## config.mk

```make
export PLATFORM = ihp-sg13g2
export DESIGN_NAME = id_stage_pipe
export DESIGN_NICKNAME = d
export VERILOG_FILES = /design/src/rtl/id_stage_pipe.sv
export SDC_FILE = /design/constraint.sdc
export NUM_CORES = 1
export LEC_CHECK = 0
export ABC_AREA = 1
export BUFFER_PORTS_ARGS = -buffer_cell sg13g2_buf_1
export CAP_MARGIN = 20
export CORE_ASPECT_RATIO = 1.5
export CORE_UTILIZATION = 51
export CTS_BUF_LIST = sg13g2_buf_16
export DETAILED_ROUTE_END_ITERATION = 7
export GPL_TIMING_DRIVEN = 0
export PLACE_DENSITY_LB_ADDON = 0.08
export SETUP_SLACK_MARGIN = 0.02
export SLEW_MARGIN = 30
export SYNTH_ARGS = -nofsm -noshare
export SYNTH_HDL_FRONTEND = slang
export SYNTH_SLANG_ARGS = --single-unit
```

## constraint.sdc

```tcl
create_clock -name clk -period 3.4 [get_ports clk]
set_clock_uncertainty 0.15 [all_clocks]
set_input_delay 0.85 -clock clk [delete_from_list [all_inputs] [get_ports clk]]
set_output_delay 0.85 -clock clk [all_outputs]
set_load 0.02 [all_outputs]
```

## src/rtl/id_stage_pipe.sv

```systemverilog
// id_stage_pipe: registered RV32I decode stage with valid/ready handshakes, load-use
// stall, flush and store-lane generation. Define ID_FORWARD_EN to enable EX/WB operand bypass.
module id_stage_pipe #(
  parameter int DATA_WIDTH     = 32,
  parameter int ADDR_WIDTH     = 32,
  parameter int REG_ADDR_WIDTH = 5
) (
  input  logic                      clk,
  input  logic                      rst_n,
  input  logic                      in_valid_i,
  output logic                      in_ready_o,
  input  logic [31:0]               inst_i,
  input  logic [ADDR_WIDTH-1:0]     inst_addr_i,
  output logic [REG_ADDR_WIDTH-1:0] rs1_addr_o,
  output logic [REG_ADDR_WIDTH-1:0] rs2_addr_o,
  input  logic [DATA_WIDTH-1:0]     rs1_data_i,
  input  logic [DATA_WIDTH-1:0]     rs2_data_i,
  input  logic                      ex_wr_en_i,
  input  logic                      ex_is_load_i,
  input  logic [REG_ADDR_WIDTH-1:0] ex_rd_addr_i,
  input  logic [DATA_WIDTH-1:0]     ex_rd_data_i,
  input  logic                      wb_wr_en_i,
  input  logic [REG_ADDR_WIDTH-1:0] wb_rd_addr_i,
  input  logic [DATA_WIDTH-1:0]     wb_rd_data_i,
  input  logic                      flush_i,
  output logic                      out_valid_o,
  input  logic                      out_ready_i,
  output logic [DATA_WIDTH-1:0]     op_data1_o,
  output logic [DATA_WIDTH-1:0]     op_data2_o,
  output logic [REG_ADDR_WIDTH-1:0] rd_addr_o,
  output logic [ADDR_WIDTH-1:0]     offset_addr_o,
  output logic [31:0]               inst_o,
  output logic [ADDR_WIDTH-1:0]     inst_addr_o,
  output logic [ADDR_WIDTH-1:0]     ram_addr_o,
  output logic [DATA_WIDTH/8-1:0]   ram_wr_en_o,
  output logic [DATA_WIDTH-1:0]     ram_wr_data_o,
  output logic                      misalign_o
);
  localparam int NB = DATA_WIDTH / 8;

  typedef enum logic [6:0] {
    OP_R      = 7'b0110011,
    OP_I      = 7'b0010011,
    OP_LOAD   = 7'b0000011,
    OP_STORE  = 7'b0100011,
    OP_BRANCH = 7'b1100011,
    OP_LUI    = 7'b0110111,
    OP_AUIPC  = 7'b0010111,
    OP_JAL    = 7'b1101111,
    OP_JALR   = 7'b1100111,
    OP_SYS    = 7'b1110011
  } opcode_e;

  opcode_e                   opcode;
  logic [2:0]                funct3;
  logic [REG_ADDR_WIDTH-1:0] rs1, rs2, rd;
  logic signed [31:0]        imm_i32, imm_s32, imm_b32, imm_u32;
  logic [DATA_WIDTH-1:0]     imm_i, imm_s, imm_u, src1, src2, ea;
  logic                      use1, use2, haz1, haz2, stall, slot_free, accept, is_shift;

  assign opcode   = opcode_e'(inst_i[6:0]);
  assign funct3   = inst_i[14:12];
  assign rs1      = REG_ADDR_WIDTH'(inst_i[19:15]);
  assign rs2      = REG_ADDR_WIDTH'(inst_i[24:20]);
  assign rd       = REG_ADDR_WIDTH'(inst_i[11:7]);
  assign is_shift = (funct3[1:0] == 2'b01);

  assign rs1_addr_o = rs1;
  assign rs2_addr_o = rs2;

  assign imm_i32 = {{20{inst_i[31]}}, inst_i[31:20]};
  assign imm_s32 = {{20{inst_i[31]}}, inst_i[31:25], inst_i[11:7]};
  assign imm_b32 = {{19{inst_i[31]}}, inst_i[31], inst_i[7], inst_i[30:25], inst_i[11:8], 1'b0};
  assign imm_u32 = {inst_i[31:12], 12'b0};
  assign imm_i   = DATA_WIDTH'(imm_i32);
  assign imm_s   = DATA_WIDTH'(imm_s32);
  assign imm_u   = DATA_WIDTH'(imm_u32);

  always_comb begin
    use1 = 1'b0;
    use2 = 1'b0;
    case (opcode)
      OP_R, OP_STORE, OP_BRANCH: begin use1 = 1'b1; use2 = 1'b1; end
      OP_I, OP_LOAD, OP_JALR:    use1 = 1'b1;
      default: ;
    endcase
  end

`ifdef ID_FORWARD_EN
  // Youngest writer wins; a load in EX has no data yet and is covered by the stall.
  assign src1 = (rs1 == '0) ? '0 :
                (ex_wr_en_i && !ex_is_load_i && ex_rd_addr_i == rs1) ? ex_rd_data_i :
                (wb_wr_en_i && wb_rd_addr_i == rs1) ? wb_rd_data_i : rs1_data_i;
  assign src2 = (rs2 == '0) ? '0 :
                (ex_wr_en_i && !ex_is_load_i && ex_rd_addr_i == rs2) ? ex_rd_data_i :
                (wb_wr_en_i && wb_rd_addr_i == rs2) ? wb_rd_data_i : rs2_data_i;
  assign haz1 = use1 && ex_wr_en_i && ex_is_load_i && ex_rd_addr_i != '0 && ex_rd_addr_i == rs1;
  assign haz2 = use2 && ex_wr_en_i && ex_is_load_i && ex_rd_addr_i != '0 && ex_rd_addr_i == rs2;
`else
  logic unused_fwd;
  assign unused_fwd = ^{ex_rd_data_i, wb_rd_data_i, ex_is_load_i};
  assign src1 = rs1_data_i;
  assign src2 = rs2_data_i;
  assign haz1 = use1 && ((ex_wr_en_i && ex_rd_addr_i != '0 && ex_rd_addr_i == rs1) ||
                         (wb_wr_en_i && wb_rd_addr_i != '0 && wb_rd_addr_i == rs1));
  assign haz2 = use2 && ((ex_wr_en_i && ex_rd_addr_i != '0 && ex_rd_addr_i == rs2) ||
                         (wb_wr_en_i && wb_rd_addr_i != '0 && wb_rd_addr_i == rs2));
`endif

  assign stall      = haz1 || haz2;
  assign slot_free  = !out_valid_o || out_ready_i;
  assign in_ready_o = slot_free && !stall && !flush_i;
  assign accept     = in_valid_i && in_ready_o;
  assign ea         = src1 + ((opcode == OP_STORE) ? imm_s : imm_i);

  logic [DATA_WIDTH-1:0]     op1_d, op2_d, wdata_d;
  logic [REG_ADDR_WIDTH-1:0] rd_d;
  logic [ADDR_WIDTH-1:0]     off_d, raddr_d;
  logic [NB-1:0]             wen_d;
  logic                      mis_d;

  always_comb begin
    op1_d   = '0;
    op2_d   = '0;
    rd_d    = '0;
    off_d   = '0;
    raddr_d = '0;
    wen_d   = '0;
    wdata_d = '0;
    mis_d   = 1'b0;
    case (opcode)
      OP_R: begin
        op1_d = src1;
        op2_d = is_shift ? DATA_WIDTH'(src2[4:0]) : src2;
        rd_d  = rd;
      end
      OP_I: begin
        op1_d = src1;
        op2_d = is_shift ? DATA_WIDTH'(inst_i[24:20]) : imm_i;
        rd_d  = rd;
      end
      OP_LOAD: begin
        op1_d   = src1;
        op2_d   = imm_i;
        rd_d    = rd;
        raddr_d = ADDR_WIDTH'(ea);
      end
      OP_STORE: begin
        op1_d   = src1;
        op2_d   = src2;
        raddr_d = ADDR_WIDTH'(ea);
        case (funct3)
          3'b000: begin
            wen_d   = NB'(1) << ea[1:0];
            wdata_d = DATA_WIDTH'(src2[7:0]) << {ea[1:0], 3'b000};
          end
          3'b001: begin
            if (ea[0]) mis_d = 1'b1;
            else begin
              wen_d   = NB'(3) << {ea[1], 1'b0};
              wdata_d = DATA_WIDTH'(src2[15:0]) << {ea[1], 4'b0000};
            end
          end
          3'b010: begin
            if (ea[1:0] != 2'b00) mis_d = 1'b1;
            else begin
              wen_d   = '1;
              wdata_d = src2;
            end
          end
          default: ;
        endcase
      end
      OP_BRANCH: begin
        op1_d = src1;
        op2_d = src2;
        off_d = ADDR_WIDTH'(imm_b32);
      end
      OP_LUI: begin
        op2_d = imm_u;
        rd_d  = rd;
      end
      OP_AUIPC: begin
        op1_d = DATA_WIDTH'(inst_addr_i);
        op2_d = imm_u;
        rd_d  = rd;
      end
      OP_JAL: begin
        op1_d = DATA_WIDTH'(inst_addr_i);
        op2_d = DATA_WIDTH'(4);
        rd_d  = rd;
      end
      OP_JALR: begin
        op1_d = src1;
        op2_d = imm_i;
        rd_d  = rd;
      end
      default: ;
    endcase
  end

  logic                      valid_q, mis_q;
  logic [DATA_WIDTH-1:0]     op1_q, op2_q, wdata_q;
  logic [REG_ADDR_WIDTH-1:0] rd_q;
  logic [ADDR_WIDTH-1:0]     off_q, raddr_q, pc_q;
  logic [31:0]               inst_q;
  logic [NB-1:0]             wen_q;

  // Payload only moves on accept, so it is frozen under back-pressure and across bubbles.
  always_ff @(posedge clk or negedge rst_n) begin
    if (!rst_n) begin
      valid_q <= 1'b0;
      op1_q   <= '0;
      op2_q   <= '0;
      rd_q    <= '0;
      off_q   <= '0;
      inst_q  <= '0;
      pc_q    <= '0;
      raddr_q <= '0;
      wen_q   <= '0;
      wdata_q <= '0;
      mis_q   <= 1'b0;
    end else if (flush_i) begin
      valid_q <= 1'b0;
    end else if (slot_free) begin
      valid_q <= accept;
      if (accept) begin
        op1_q   <= op1_d;
        op2_q   <= op2_d;
        rd_q    <= rd_d;
        off_q   <= off_d;
        inst_q  <= inst_i;
        pc_q    <= inst_addr_i;
        raddr_q <= raddr_d;
        wen_q   <= wen_d;
        wdata_q <= wdata_d;
        mis_q   <= mis_d;
      end
    end
  end

  assign out_valid_o   = valid_q;
  assign op_data1_o    = op1_q;
  assign op_data2_o    = op2_q;
  assign rd_addr_o     = rd_q;
  assign offset_addr_o = off_q;
  assign inst_o        = inst_q;
  assign inst_addr_o   = pc_q;
  assign ram_addr_o    = raddr_q;
  assign ram_wr_en_o   = wen_q;
  assign ram_wr_data_o = wdata_q;
  assign misalign_o    = mis_q;
endmodule

```

# After elaboration in Yosys (flattened, before gate mapping)
# Index checks and enable logic that the tools add are counted.
[word_totals]
register_bits = 235
output_inout_bits = 246
inputBits = 210
wordCells = 89
[classes]
eq_ne = 16
bitwise_logic = 1
add_sub_neg = 1
mux = 24
shifts = 4
reduce_logical = 32
[op_table]
columns = ["cell", "count"]
rows = [
  ["two-way mux 32 bit", 7],
  ["one-hot mux 32 bit (6 select lines)", 1],
  ["one-hot mux 32 bit (3 select lines)", 1],
  ["one-hot mux 32 bit (2 select lines)", 1],
  ["adder 32 bit", 1],
  ["<< shifter 16 x 5 -> 32 bit", 1],
  ["<< shifter 8 x 5 -> 32 bit", 1],
  ["== test 7 x 6 -> 1 bit (second input constant)", 3],
  ["== test 7 bit (second input constant)", 3],
  ["== test 5 bit", 4],
  ["== test 7 x 5 -> 1 bit (second input constant)", 2],
  ["two-way mux 4 bit", 3],
  ["one-hot mux 4 bit (3 select lines)", 1],
  ["logical AND 1 bit", 11],
  ["two-way mux 5 bit", 2],
  ["nonzero test 5 bit", 2],
  ["OR reduction 2 bit", 5],
  ["== test 7 x 2 -> 1 bit (second input constant)", 1],
  ["two-way mux 1 bit", 7],
  ["OR reduction 7 bit", 1],
  ["OR reduction 6 bit", 1],
  ["logical OR 1 bit", 4],
  ["nonzero test 2 bit", 2],
  ["<< shifter 1 x 2 -> 4 bit (first input constant)", 1],
  ["10 further kinds", 12],
]

# Logic depth before layout (Yosys ltp)
# Gate-level depths: netlist of run 1.
[logic_depth]
word_depth = 12
mapped_depth = 32
ltp_nobuf = 31

# Worst setup path before layout of run 1
# OpenSTA, ideal clock, no wires.
[synth_timing]
path_kind = "input to register"
from = "in inst_i[3]"
to = "reg raddr_q[28] (netlist: ram_addr_o[28])"
setup_ns = 0.119
arrival_ns = 2.657
path_buffers = 1
path_stages = 29
required_time_ns = 3.131
path_slack_ns = 0.474
path_cell_list = "inv_4 nand2_2 nor2_2 nand3_1 buf_4 nand2b_2 nand3_1 o21ai_1 nand2_2 nand3_1 nand3_1 nand2_2 nand3_1 nand2b_2 nand3_1 nand2b_2 nand3_1 nand2_2 nand2_2 nand2_2 nand2_2 nand2_2 nand2_2 nand2_2 nand2_2 nand2_1 nand2_2 nand3_1 nand2_2"
[synth_via]
elab_chain_len = 10
elab_cells_between_ends = 22
classes_between = "add/sub (1); eq/ne (6); mux (4); reduce/logical (11)"
[synth_rtl]
columns = ["item", "line_no", "text"]
rows = [
  ["from (decl)", "12", "input logic [31:0] inst_i,"],
  ["branches (longest 10 deep; another with adder 32 bit)", "--", ""],
  ["to (signal assigned)", "234", "raddr_q <= raddr_d;"],
  ["to (decl)", "205", "logic [ADDR_WIDTH-1:0] off_q, raddr_q, pc_q;"],
]
# Parallel ways; which one is timed is not known.
# A chain may end at the register's enable or synchronous reset.

# Worst setup path after layout of run 1
[layout_timing]
from = "in inst_i[1]"
to = "reg raddr_q[24] (netlist: ram_addr_o[24])"
# Same word-level chain as after synthesis.

==> results.py, run 1 <==
metrics = {
    "outcome": {
        "result_of_the_run": "completed",
    },
    "grt": {
        "gr-usage-all-layers_pct": 14.8,
        "grt_antenna_before_repair": 0,
        "globalRouteOverflowTotal": 0,
        "maximum_number_of_pins_on_one_net_before_global_route_repair": 9,
        "grt_pass1_wl_mm": 88.9,
        "vias_in_the_first_global_route": 10849,
    },
    "synthesis": {
        "ys_top_cells_by_area": "sg13g2_dfrbpq_1 52%, sg13g2_o21ai_1 8.3%, sg13g2_nand2_1 8.2%",
        "netlist_top_cells_count": "227 x sg13g2_nand2_1, 215 x sg13g2_dfrbpq_1, 184 x sg13g2_o21ai_1, 105 x sg13g2_inv_1, 94 x sg13g2_buf_1",
        "netlist-cell-type-count": 33,
        "synth.top_cell.area_share_pct": 52.3,
        "postSynth.topFlopCell": "sg13g2_dfrbpq_1",
        "netlist.top_cell.by_area": "sg13g2_dfrbpq_1",
        "synth_area_mm2": 0.0202,
        "yosysSeqAreaShare_pct": 52.3,
        "synthesis.area_per_instance_um2": 16.1,
        "synth_net_count": 1464,
        "netlist_instances": 1254,
        "most_frequently_used_cell_type_in_the_post_synthesis_netlist": "sg13g2_nand2_1",
        "ys_warn_count": 1,
        "ys_seq_elements": 215,
    },
    "placement": {
        "globalplace.congestion": 0.553,
        "placed_cells_incl_taps": 1740,
        "dp.final_hpwl_mm": 52.6,
        "place_ws_ps": -684,
        "port-buffer-count": 380,
    },
    "timing": {
        "fin_crit_ps": 3270,
        "max_slew.worst_pin.slew_ps": 741,
        "rsz0062_at_grt": "true",
        "layout_setup_ws_ps": 135,
        "pins_over_their_fanout_limit": 0,
        "hold_slack_ps": 134,
        "finalHoldViolations": 0,
        "relSlewSlack_pct": 70.4,
        "period_share_pct": 96.0,
        "timing.fmax_mhz": 306,
        "final_setup_vio_count": 0,
        "final-max-slew-violation-count": 0,
    },
    "floorplan": {
        "floorplan.initialDensity_pct": 51.5,
        "die_height_um": 278,
        "core_area_mm2": 0.0391,
        "dieWidth_um": 197,
        "placementRows": 64,
        "die_area_mm2": 0.0549,
        "num_io_pins": 456,
        "tap-cell-count": 0,
    },
    "route": {
        "residual_antenna_violating_net_count_after_detailed_routing": 0,
        "metal3_wl_mm": 25.1,
        "post_drt_via_cell_ratio": 6.35,
        "metal4RoutedLength_mm": 5.44,
        "via_count": 11321,
        "route.detailed.wl_per_inst_um": 35.3,
        "routed_wl_mm": 62.9,
        "drt_first_iter_violations": 1011,
        "wirelength_metal2_mm": 32.4,
        "detailedRoute.firstPassIterationCount": 4,
        "drt_drc_violations_left": 0,
    },
    "worst_setup_path": {
        "worst_setup_path_endpoint": "ram_addr_o[24]",
        "reg2regPathDepth": 12,
        "critPathLaunch": "inst_i[1]",
        "ff2ff_setup_slack_ps": 1450,
        "startpoint_type": "input pin",
        "r2r_end": "ram_addr_o[24]",
        "timing.critical_path.required_ps": 3380,
        "worst_r2r_start": "out_valid_o",
        "end_kind": "flop",
        "critical_path.most_common_cell": "sg13g2_nand2_2",
        "timing.critical_path.arrival_ps": 3240,
        "critical_path.max_stage_delay_ps": 190,
        "critical_path.max_fanout": 8,
        "path_class": "in -> reg",
        "slowest_stage": "sg13g2_nand3_1",
    },
    "clock_network": {
        "post_cts_hold_buffer_count": 0,
        "worstSkewPairLatency_ps": 250,
        "clkTransAtPathRegs_ps": 20,
        "clk_root_buffer_cell": "sg13g2_buf_16",
        "numCtsBuffers": 32,
        "cts-htree-levels": 2,
        "clock_sink_count": 215,
        "cts_tree": "done",
        "clk_path_buf_depth": 3,
    },
    "finish": {
        "fillCellCount": 2041,
        "synthToLayoutAreaGrowth_pct": 25.6,
        "finalNetCount": 1994,
        "drive_gt1_share_pct": 6.67,
        "post_layout_nonfiller_instances": 1784,
        "antenna_cells": 0,
    },
    "power_and_ir_drop": {
        "ir_worst_vdd_v": 0.00666,
        "static-leakage-power_nw": 1000,
        "p_per_area_mw_per_mm2": 260,
    },
    "run": {
        "max_cap_viol_count": 0,
    },
    "hold_path": {
        "hold_path.class": "reg -> reg",
    },
}
-- flip-flops by register name, summed over array words and instances, names as in the netlist --
name / count
op_data2_o: 32
ram_wr_en_o: 4
misalign_o: 1
ram_addr_o: 32
ram_wr_data_o: 32
rd_addr_o: 5
offset_addr_o: 12
out_valid_o: 1
inst_addr_o: 32
op_data1_o: 32
inst_o: 32
-- cell usage in the layout (no fill, tap or decap), drive strengths merged --
master,Yosys,layout
or2,7,7
nand4,3,3
nor3,12,12
nor2,50,50
a21oi,33,33
mux2,44,44
and2,7,7
buf,100,629
xor2,32,32
a22oi,59,59
a221oi,32,32
xnor2,22,22
nor4,8,8
tielo,1,1
nand2,275,275
o21ai,184,184
dfrbpq,215,215
a21o,5,5
nor2b,8,8
inv,110,111
nand2b,14,14
nand3,33,33
-- worst max-delay path: cells and delay by family --
kind / cells / cell delay [ps]
compound gates: 1 / 120
buf+inv: 3 / 310
simple gates: 25 / 1960
-- logic make-up after synthesis --
family | share of synthesized area [%]
and+or+nand+nor | 17.0
AOI/OAI and AO/OA | 15.6
DFF | 52.3
buffers and inverters | 7.22
xor gates and xnor gates | 3.89
muxes | 3.97
other | 0.0360
-- stage by stage --
step	setup TNS, ps	area, µm²	utilization (%)	power (mW)
after floorplan	0	20200	-	4.08
after global placement	-632670	22900	58.5	4.43
after detailed placement	-48380	23700	60.5	4.42
after CTS	0	25200	64.4	6.57
after global routing	-6.27	25300	64.7	6.73
final	0	25300	64.7	6.58
-- layout make-up --
| cell class | instances | area (µm²) | area share (%) |
|---|---|---|---|
| multi-input combinational | 828 | 8160 | 32.3 |
| inverter | 110 | 619 | 2.45 |
| clock buffer | 33 | 1500 | 5.92 |
| sequential | 215 | 10500 | 41.6 |
| clock inverter | 1 | 5.44 | 0.0215 |
| tie | 1 | 7.26 | 0.0287 |
| buffer | 99 | 833 | 3.29 |
| timing repair buffer | 497 | 3640 | 14.4 |
-- what timing repair did --
action	CTS	global route
gates cloned	0	0
setup buffers	0	11
pin swaps	0	7
gates resized for setup	11	6
endpoints found under the setup margin	78	92
-- routing by layer --
layer   track usage (%)  part of all wire (%)  vias to the layer above
Metal2             39.4                    51                     5356
Metal3             20.2                    40                      520
Metal4             2.01                   8.6                        2
Metal1                -                     -                     5443
Metal5                0                 0.019                        -
-- worst min path at each step --
stage,from,endpoint,slack (ps),cells past startpoint
floorplan,ram_addr_o[8],ram_addr_o[8],180,2
global placement,ram_addr_o[21],ram_addr_o[21],120,2
detailed placement,op_data1_o[11],op_data1_o[11],130,2
CTS,op_data1_o[11],op_data1_o[11],140,2
global route,op_data2_o[13],op_data2_o[13],150,2
finish,op_data1_o[11],op_data1_o[11],130,2
-- where the power goes --
part | total (mW) | switching [mW] | internal (mW)
combinational | 0.743 | 0.489 | 0.254
sequential | 3.67 | 0.0498 | 3.62
clock | 2.17 | 0.756 | 1.41
(Power assumes the default switching activity.)
==> run 2: changes to the inputs <==
Settings changed: ABC_AREA 1 to unset, CORE_UTILIZATION 51 to 52.
Clock period 3.4 ns to 3.3 ns, I/O delays scaled along.
==> results.py, run 2 <==
metrics = {
    "grt": {
        "vias_in_the_first_global_route": 11875,
        "grt_pass1_wl_mm": 95.9,
        "globalRouteOverflowTotal": 0,
        "grt.busiest_layer": "Metal2",
        "gr-usage-all-layers_pct": 15.3,
        "maximum_number_of_pins_on_one_net_before_global_route_repair": 9,
        "globalRoutemetal4Util_pct": 2.12,
        "grt_antenna_before_repair": 0,
        "grt_util_metal2_pct": 38.9,
        "gr-usage-metal3_pct": 21.8,
    },
    "synthesis": {
        "synth_area_mm2": 0.0212,
        "ys_seq_elements": 215,
        "ys_warn_count": 1,
        "yosysSeqAreaShare_pct": 49.8,
        "synthesis.area_per_instance_um2": 16.6,
        "netlist.top_cell.by_area": "sg13g2_dfrbpq_1",
        "ys_top_cells_by_area": "sg13g2_dfrbpq_1 50%, sg13g2_nand2_1 6.7%, sg13g2_mux2_1 6.6%",
        "netlist_top_cells_count": "215 x sg13g2_dfrbpq_1, 194 x sg13g2_nand2_1, 144 x sg13g2_o21ai_1, 139 x sg13g2_buf_1, 84 x sg13g2_a22oi_1",
        "synth.top_cell.area_share_pct": 49.8,
        "synth_net_count": 1484,
        "most_frequently_used_cell_type_in_the_post_synthesis_netlist": "sg13g2_dfrbpq_1",
        "netlist-cell-type-count": 34,
        "netlist_instances": 1274,
        "postSynth.topFlopCell": "sg13g2_dfrbpq_1",
    },
    "route": {
        "drt_first_iter_violations": 1087,
        "drt_drc_violations_left": 0,
        "metal3_wl_mm": 27.9,
        "residual_antenna_violating_net_count_after_detailed_routing": 0,
        "wirelength_metal2_mm": 32.8,
        "post_drt_via_cell_ratio": 6.74,
        "route.detailed.wl_per_inst_um": 37.3,
        "metal4RoutedLength_mm": 6.69,
        "via_count": 12165,
        "routed_wl_mm": 67.4,
        "detailedRoute.firstPassIterationCount": 5,
    },
    "clock_network": {
        "clock_sink_count": 215,
        "cts-htree-levels": 2,
        "worstSkewPairLatency_ps": 250,
        "clkTransAtPathRegs_ps": 20,
        "post_cts_hold_buffer_count": 0,
        "clk_root_buffer_cell": "sg13g2_buf_16",
        "cts_tree": "done",
        "numCtsBuffers": 32,
        "clk_path_buf_depth": 3,
    },
    "worst_setup_path": {
        "timing.critical_path.required_ps": 3280,
        "worst_r2r_start": "out_valid_o",
        "ff2ff_setup_slack_ps": 1230,
        "startpoint_type": "input pin",
        "critical_path.max_fanout": 8,
        "end_kind": "flop",
        "r2r_end": "op_data1_o[0]",
        "timing.critical_path.arrival_ps": 3190,
        "reg2regPathDepth": 12,
        "path_class": "in -> reg",
    },
    "timing": {
        "pins_over_their_fanout_limit": 0,
        "max_slew.worst_pin.slew_ps": 452,
        "period_share_pct": 97.3,
        "timing.fmax_mhz": 312,
        "final_setup_vio_count": 0,
        "finalHoldViolations": 0,
        "relSlewSlack_pct": 82.0,
        "rsz0062_at_grt": "false",
        "totalNegativeSetupSlack_ps": 0,
        "fin_crit_ps": 3210,
        "final-max-slew-violation-count": 0,
    },
    "hold_path": {
        "end_point_of_the_most_critical_hold_path": "ram_addr_o[14]",
        "hold_path.class": "reg -> reg",
        "timing.hold.worst_path_depth": 2,
        "hold_path.startpoint": "ram_addr_o[14]",
    },
    "finish": {
        "area_taken_by_flip_flops_and_latches_mm2": 0.0105,
        "finalNetCount": 2016,
        "synthToLayoutAreaGrowth_pct": 24.7,
        "multi_input_comb_area_mm2": 0.00924,
        "drive_gt1_share_pct": 5.15,
        "fillCellCount": 2021,
        "final_util_pct": 66.4,
        "antenna_cells": 0,
        "most_frequent_standard_cell_in_the_layout_excluding_fill_and_tap_cells": "sg13g2_buf_1",
        "most-common-layout-cells": "608 x sg13g2_buf_1, 215 x sg13g2_dfrbpq_1, 193 x sg13g2_nand2_1",
    },
    "floorplan": {
        "placementRows": 64,
        "dieWidth_um": 200,
        "num_io_pins": 456,
        "floorplan.initialDensity_pct": 53.3,
        "core_area_mm2": 0.0397,
        "die_area_mm2": 0.0563,
        "tap-cell-count": 0,
        "die_height_um": 282,
    },
    "power_and_ir_drop": {
        "p_per_area_mw_per_mm2": 257,
        "static-leakage-power_nw": 981,
        "ir_worst_vdd_v": 0.00924,
    },
    "outcome": {
        "result_of_the_run": "completed",
    },
    "placement": {
        "port-buffer-count": 351,
        "globalplace.congestion": 0.588,
        "dp.final_hpwl_mm": 55.8,
    },
    "run": {
        "max_cap_viol_count": 0,
    },
}
## run 2: cell count changes in the layout (fill, tap and decap cells not counted), sizes merged, moves of 33 or more
| cell | delta |
|---|---|
| inv | -84 |
| mux2 | +33 |
| nand2 | -80 |
| o21ai | -40 |
| buf | +57 |
## run 2: timing repair
| action | in CTS | in global routing |
|---|---|---|
| setup endpoints to repair | 206 | 147 |
| pin swaps | 3 | 3 |
| resized for setup | 12 | 24 |
| setup buffers | 14 | 8 |
## run 2: layer usage
metal	vias up	share of wire, %
Metal2	5781	49
Metal3	668	41
Metal1	5712	-
Metal5	-	0.013
Metal4	4	9.9
## run 2: worst max-delay path by stage
stage,endpoint,slack (ps),cells after the start,start
2_1_floorplan,ram_addr_o[16],370,14,inst_i[2]
3_3_place_gp,op_data1_o[8],-3020,1,rst_n
3_5_place_dp,ram_addr_o[15],-820,17,inst_i[1]
4_1_cts,ram_addr_o[28],30,11,inst_i[1]
5_1_grt,ram_wr_data_o[31],6,18,inst_i[3]
6_report,ram_wr_data_o[31],90,18,inst_i[3]
## run 2: kinds of logic (layout without fill, tap and decap cells)
| group | after synthesis | after routing | share of synthesized area [%] |
|---|---|---|---|
| AO/OA/AOI/OAI | 326 | 326 | 16.0 |
| buffers and inverters | 181 | 713 | 6.66 |
| XOR/XNOR | 47 | 47 | 3.23 |
| flip-flops | 215 | 215 | 49.8 |
| multiplexers | 77 | 77 | 6.60 |
| AND/OR/NAND/NOR | 427 | 427 | 17.7 |
| other | 1 | 1 | 0.0343 |
## run 2: cell type report
cell class / instances / area share, %
Timing Repair Buffer: 498 / 13.9
Inverter: 26 / 0.537
Buffer: 155 / 4.84
Multi-Input combinational cell: 877 / 35.0
Clock inverter: 1 / 0.0206
Sequential cell: 215 / 39.9
Clock buffer: 33 / 5.68
Tie cell: 1 / 0.0275
## run 2: per-stage QoR
step / setup WS, ps / hold WS, ps / instances / total power, mW / cell area, µm²
2_1_floorplan: 374 / 172 / 1274 / 4.20 / 21200
5_1_grt: 6.11 / 139 / 1806 / 6.93 / 26400
3_5_place_dp: -821 / 124 / 1750 / 4.55 / 24600
4_1_cts: 31.3 / 131 / 1798 / 6.76 / 26300
3_3_place_gp: -3020 / 119 / 1625 / 4.55 / 23700
6_report: 90.1 / 129 / 1806 / 6.77 / 26400
## run 2: power by group
part           internal [mW]  total [mW]  switching [mW]
clock                   1.46        2.23           0.777
sequential              3.72        3.78          0.0521
combinational          0.274       0.761           0.487
## run 2: worst max-delay path, cell delays in order
cell and delay [ps]:
sg13g2_buf_1 110, sg13g2_nand2b_2 160, sg13g2_or4_1 190, sg13g2_buf_8 90
sg13g2_buf_2 140, sg13g2_mux2_1 190, sg13g2_xor2_1 150, sg13g2_xor2_1 140
sg13g2_buf_1 100, sg13g2_nor4_2 150, sg13g2_buf_2 150, sg13g2_buf_2 150
sg13g2_and2_1 110, sg13g2_buf_2 80, sg13g2_buf_2 120, sg13g2_a22oi_1 80
sg13g2_a21oi_1 130, sg13g2_a21o_1 100
==> run 3: changes to the inputs <==
Settings changed: CORE_UTILIZATION 52 to 45.
Clock period 3.3 ns to 3.94 ns, I/O delays scaled along.
==> results.py, run 3 (synthesis results as in run 2) <==
metrics = {
    "finish": {
        "synthToLayoutAreaGrowth_pct": 23.6,
        "fin_area_mm2": 0.0262,
        "drive_gt1_share_pct": 3.41,
        "fillCellCount": 2593,
        "most_frequent_standard_cell_in_the_layout_excluding_fill_and_tap_cells": "sg13g2_buf_1",
        "post_layout_nonfiller_instances": 1787,
        "antenna_cells": 0,
        "finalNetCount": 1997,
        "final_util_pct": 56.8,
        "most-common-layout-cells": "618 x sg13g2_buf_1, 215 x sg13g2_dfrbpq_1, 194 x sg13g2_nand2_1",
    },
    "timing": {
        "final_setup_vio_count": 0,
        "relSlewSlack_pct": 73.6,
        "timing.fmax_mhz": 259,
        "hold_slack_ps": 128,
        "rsz0062_at_grt": "false",
        "fin_crit_ps": 3860,
        "max_slew.worst_pin.slew_ps": 662,
        "totalNegativeSetupSlack_ps": 0,
        "pins_over_their_fanout_limit": 0,
        "layout_setup_ws_ps": 81.2,
        "final-max-slew-violation-count": 0,
        "period_share_pct": 97.9,
        "finalHoldViolations": 0,
    },
    "floorplan": {
        "placementRows": 69,
        "num_io_pins": 456,
        "core_area_mm2": 0.0461,
        "die_area_mm2": 0.0637,
        "die_height_um": 301,
        "tap-cell-count": 0,
        "dieWidth_um": 212,
        "floorplan.initialDensity_pct": 45.9,
    },
    "clock_network": {
        "numCtsBuffers": 32,
        "clkTransAtPathRegs_ps": 20,
        "clk_path_buf_depth": 3,
        "cts_tree": "done",
        "cts-htree-levels": 2,
        "clk_root_buffer_cell": "sg13g2_buf_16",
        "clock_sink_count": 215,
        "worstSkewPairLatency_ps": 250,
    },
    "grt": {
        "vias_in_the_first_global_route": 11863,
        "globalRouteOverflowTotal": 0,
        "maximum_number_of_pins_on_one_net_before_global_route_repair": 9,
        "grt_antenna_before_repair": 0,
        "grt_pass1_wl_mm": 98.2,
        "gr-usage-all-layers_pct": 14.1,
    },
    "route": {
        "post_drt_via_cell_ratio": 6.62,
        "route.detailed.wl_per_inst_um": 38.9,
        "metal3_wl_mm": 29.2,
        "drt_drc_violations_left": 0,
        "residual_antenna_violating_net_count_after_detailed_routing": 0,
        "via_count": 11835,
        "metal4RoutedLength_mm": 5.25,
        "drt_first_iter_violations": 935,
        "detailedRoute.firstPassIterationCount": 5,
        "routed_wl_mm": 69.4,
        "wirelength_metal2_mm": 35.0,
    },
    "worst_setup_path": {
        "reg2regPathDepth": 12,
        "timing.critical_path.required_ps": 3920,
        "timing.critical_path.arrival_ps": 3840,
        "path_class": "in -> reg",
        "startpoint_type": "input pin",
        "worst_setup_path_endpoint": "ram_wr_data_o[31]",
        "critPathLaunch": "inst_i[4]",
        "worst_r2r_start": "out_valid_o",
        "r2r_end": "ram_addr_o[21]",
        "end_kind": "flop",
        "ff2ff_setup_slack_ps": 1590,
        "critical_path.max_fanout": 8,
    },
    "placement": {
        "placed_cells_incl_taps": 1749,
        "port-buffer-count": 351,
        "place_ws_ps": -420,
        "dp.final_hpwl_mm": 57.6,
        "globalplace.congestion": 0.600,
        "detailed_place.area_mm2": 0.0246,
    },
    "power_and_ir_drop": {
        "ir_worst_vdd_v": 0.00345,
        "p_per_area_mw_per_mm2": 217,
        "static-leakage-power_nw": 1370,
        "power.total_mw": 5.68,
    },
    "hold_path": {
        "hold_path.class": "reg -> reg",
    },
    "run": {
        "max_cap_viol_count": 0,
    },
    "outcome": {
        "result_of_the_run": "completed",
    },
}
[run 3: cell types whose count changed in the layout (fill, tap and decap cells not counted)]
| cell | change |
|---|---|
| sg13g2_buf_1 | +10 |
| sg13g2_buf_2 | -26 |
| sg13g2_buf_4 | -3 |
| sg13g2_nand2_1 | +1 |
| sg13g2_nand2_2 | -1 |
| sg13g2_nand2b_1 | +1 |
| sg13g2_nand2b_2 | -1 |
| sg13g2_nor3_1 | +1 |
| sg13g2_nor3_2 | -1 |
[run 3: area by class of cell]
| class | instances | area [µm²] | area share, % |
|---|---|---|---|
| clock buffers | 33 | 1500 | 5.72 |
| inverters | 26 | 142 | 0.541 |
| repair buffers | 479 | 3480 | 13.3 |
| multi-input cells | 877 | 9220 | 35.3 |
| tie cells | 1 | 7.26 | 0.0278 |
| flip-flops and latches | 215 | 10500 | 40.3 |
| plain buffers | 155 | 1270 | 4.84 |
| clock inverters | 1 | 5.44 | 0.0208 |
[run 3: worst min path at each step]
stage	startpoint	slack, ps	endpoint	depth (start not counted)
floorplan	offset_addr_o[2]	170	offset_addr_o[2]	2
global placement	ram_addr_o[16]	120	ram_addr_o[16]	2
detailed placement	op_data2_o[25]	120	op_data2_o[25]	2
CTS	op_data2_o[25]	130	op_data2_o[25]	2
global route	op_data1_o[11]	140	op_data1_o[11]	2
finish	op_data2_o[25]	130	op_data2_o[25]	2
[run 3: routing by layer]
| metal | share of wire (%) | vias to the layer above | track usage [%] |
|---|---|---|---|
| Metal1 | - | 5675 | - |
| Metal2 | 50 | 5667 | 36.2 |
| Metal3 | 42 | 491 | 20.2 |
| Metal4 | 7.6 | 2 | 1.96 |
| Metal5 | 0.0058 | - | 0 |
[run 3: timing repair]
action                     CTS  global route
cloned                       0             0
setup endpoints to repair   62            16
resized for setup            1             1
hold buffers                 0             0
pin swaps                    0             1
setup buffers                0             4
[run 3: report_power, final]
group / total (mW) / internal, mW / switching [mW]
registers: 3.16 / 3.12 / 0.0421
clock network: 1.89 / 1.22 / 0.666
logic: 0.632 / 0.221 / 0.411
[run 3: critical path, cell delays in order]
cell and delay (ps):
sg13g2_buf_1 100, sg13g2_buf_1 180, sg13g2_or4_1 260, sg13g2_buf_8 90, sg13g2_buf_1 180, sg13g2_mux2_1 210, sg13g2_xor2_1 230, sg13g2_xor2_1 230
sg13g2_buf_1 130, sg13g2_nor4_2 190, sg13g2_buf_2 150, sg13g2_buf_1 190, sg13g2_and2_1 130, sg13g2_buf_2 80, sg13g2_buf_1 170, sg13g2_a22oi_1 100
sg13g2_a21oi_1 130, sg13g2_a21o_1 100
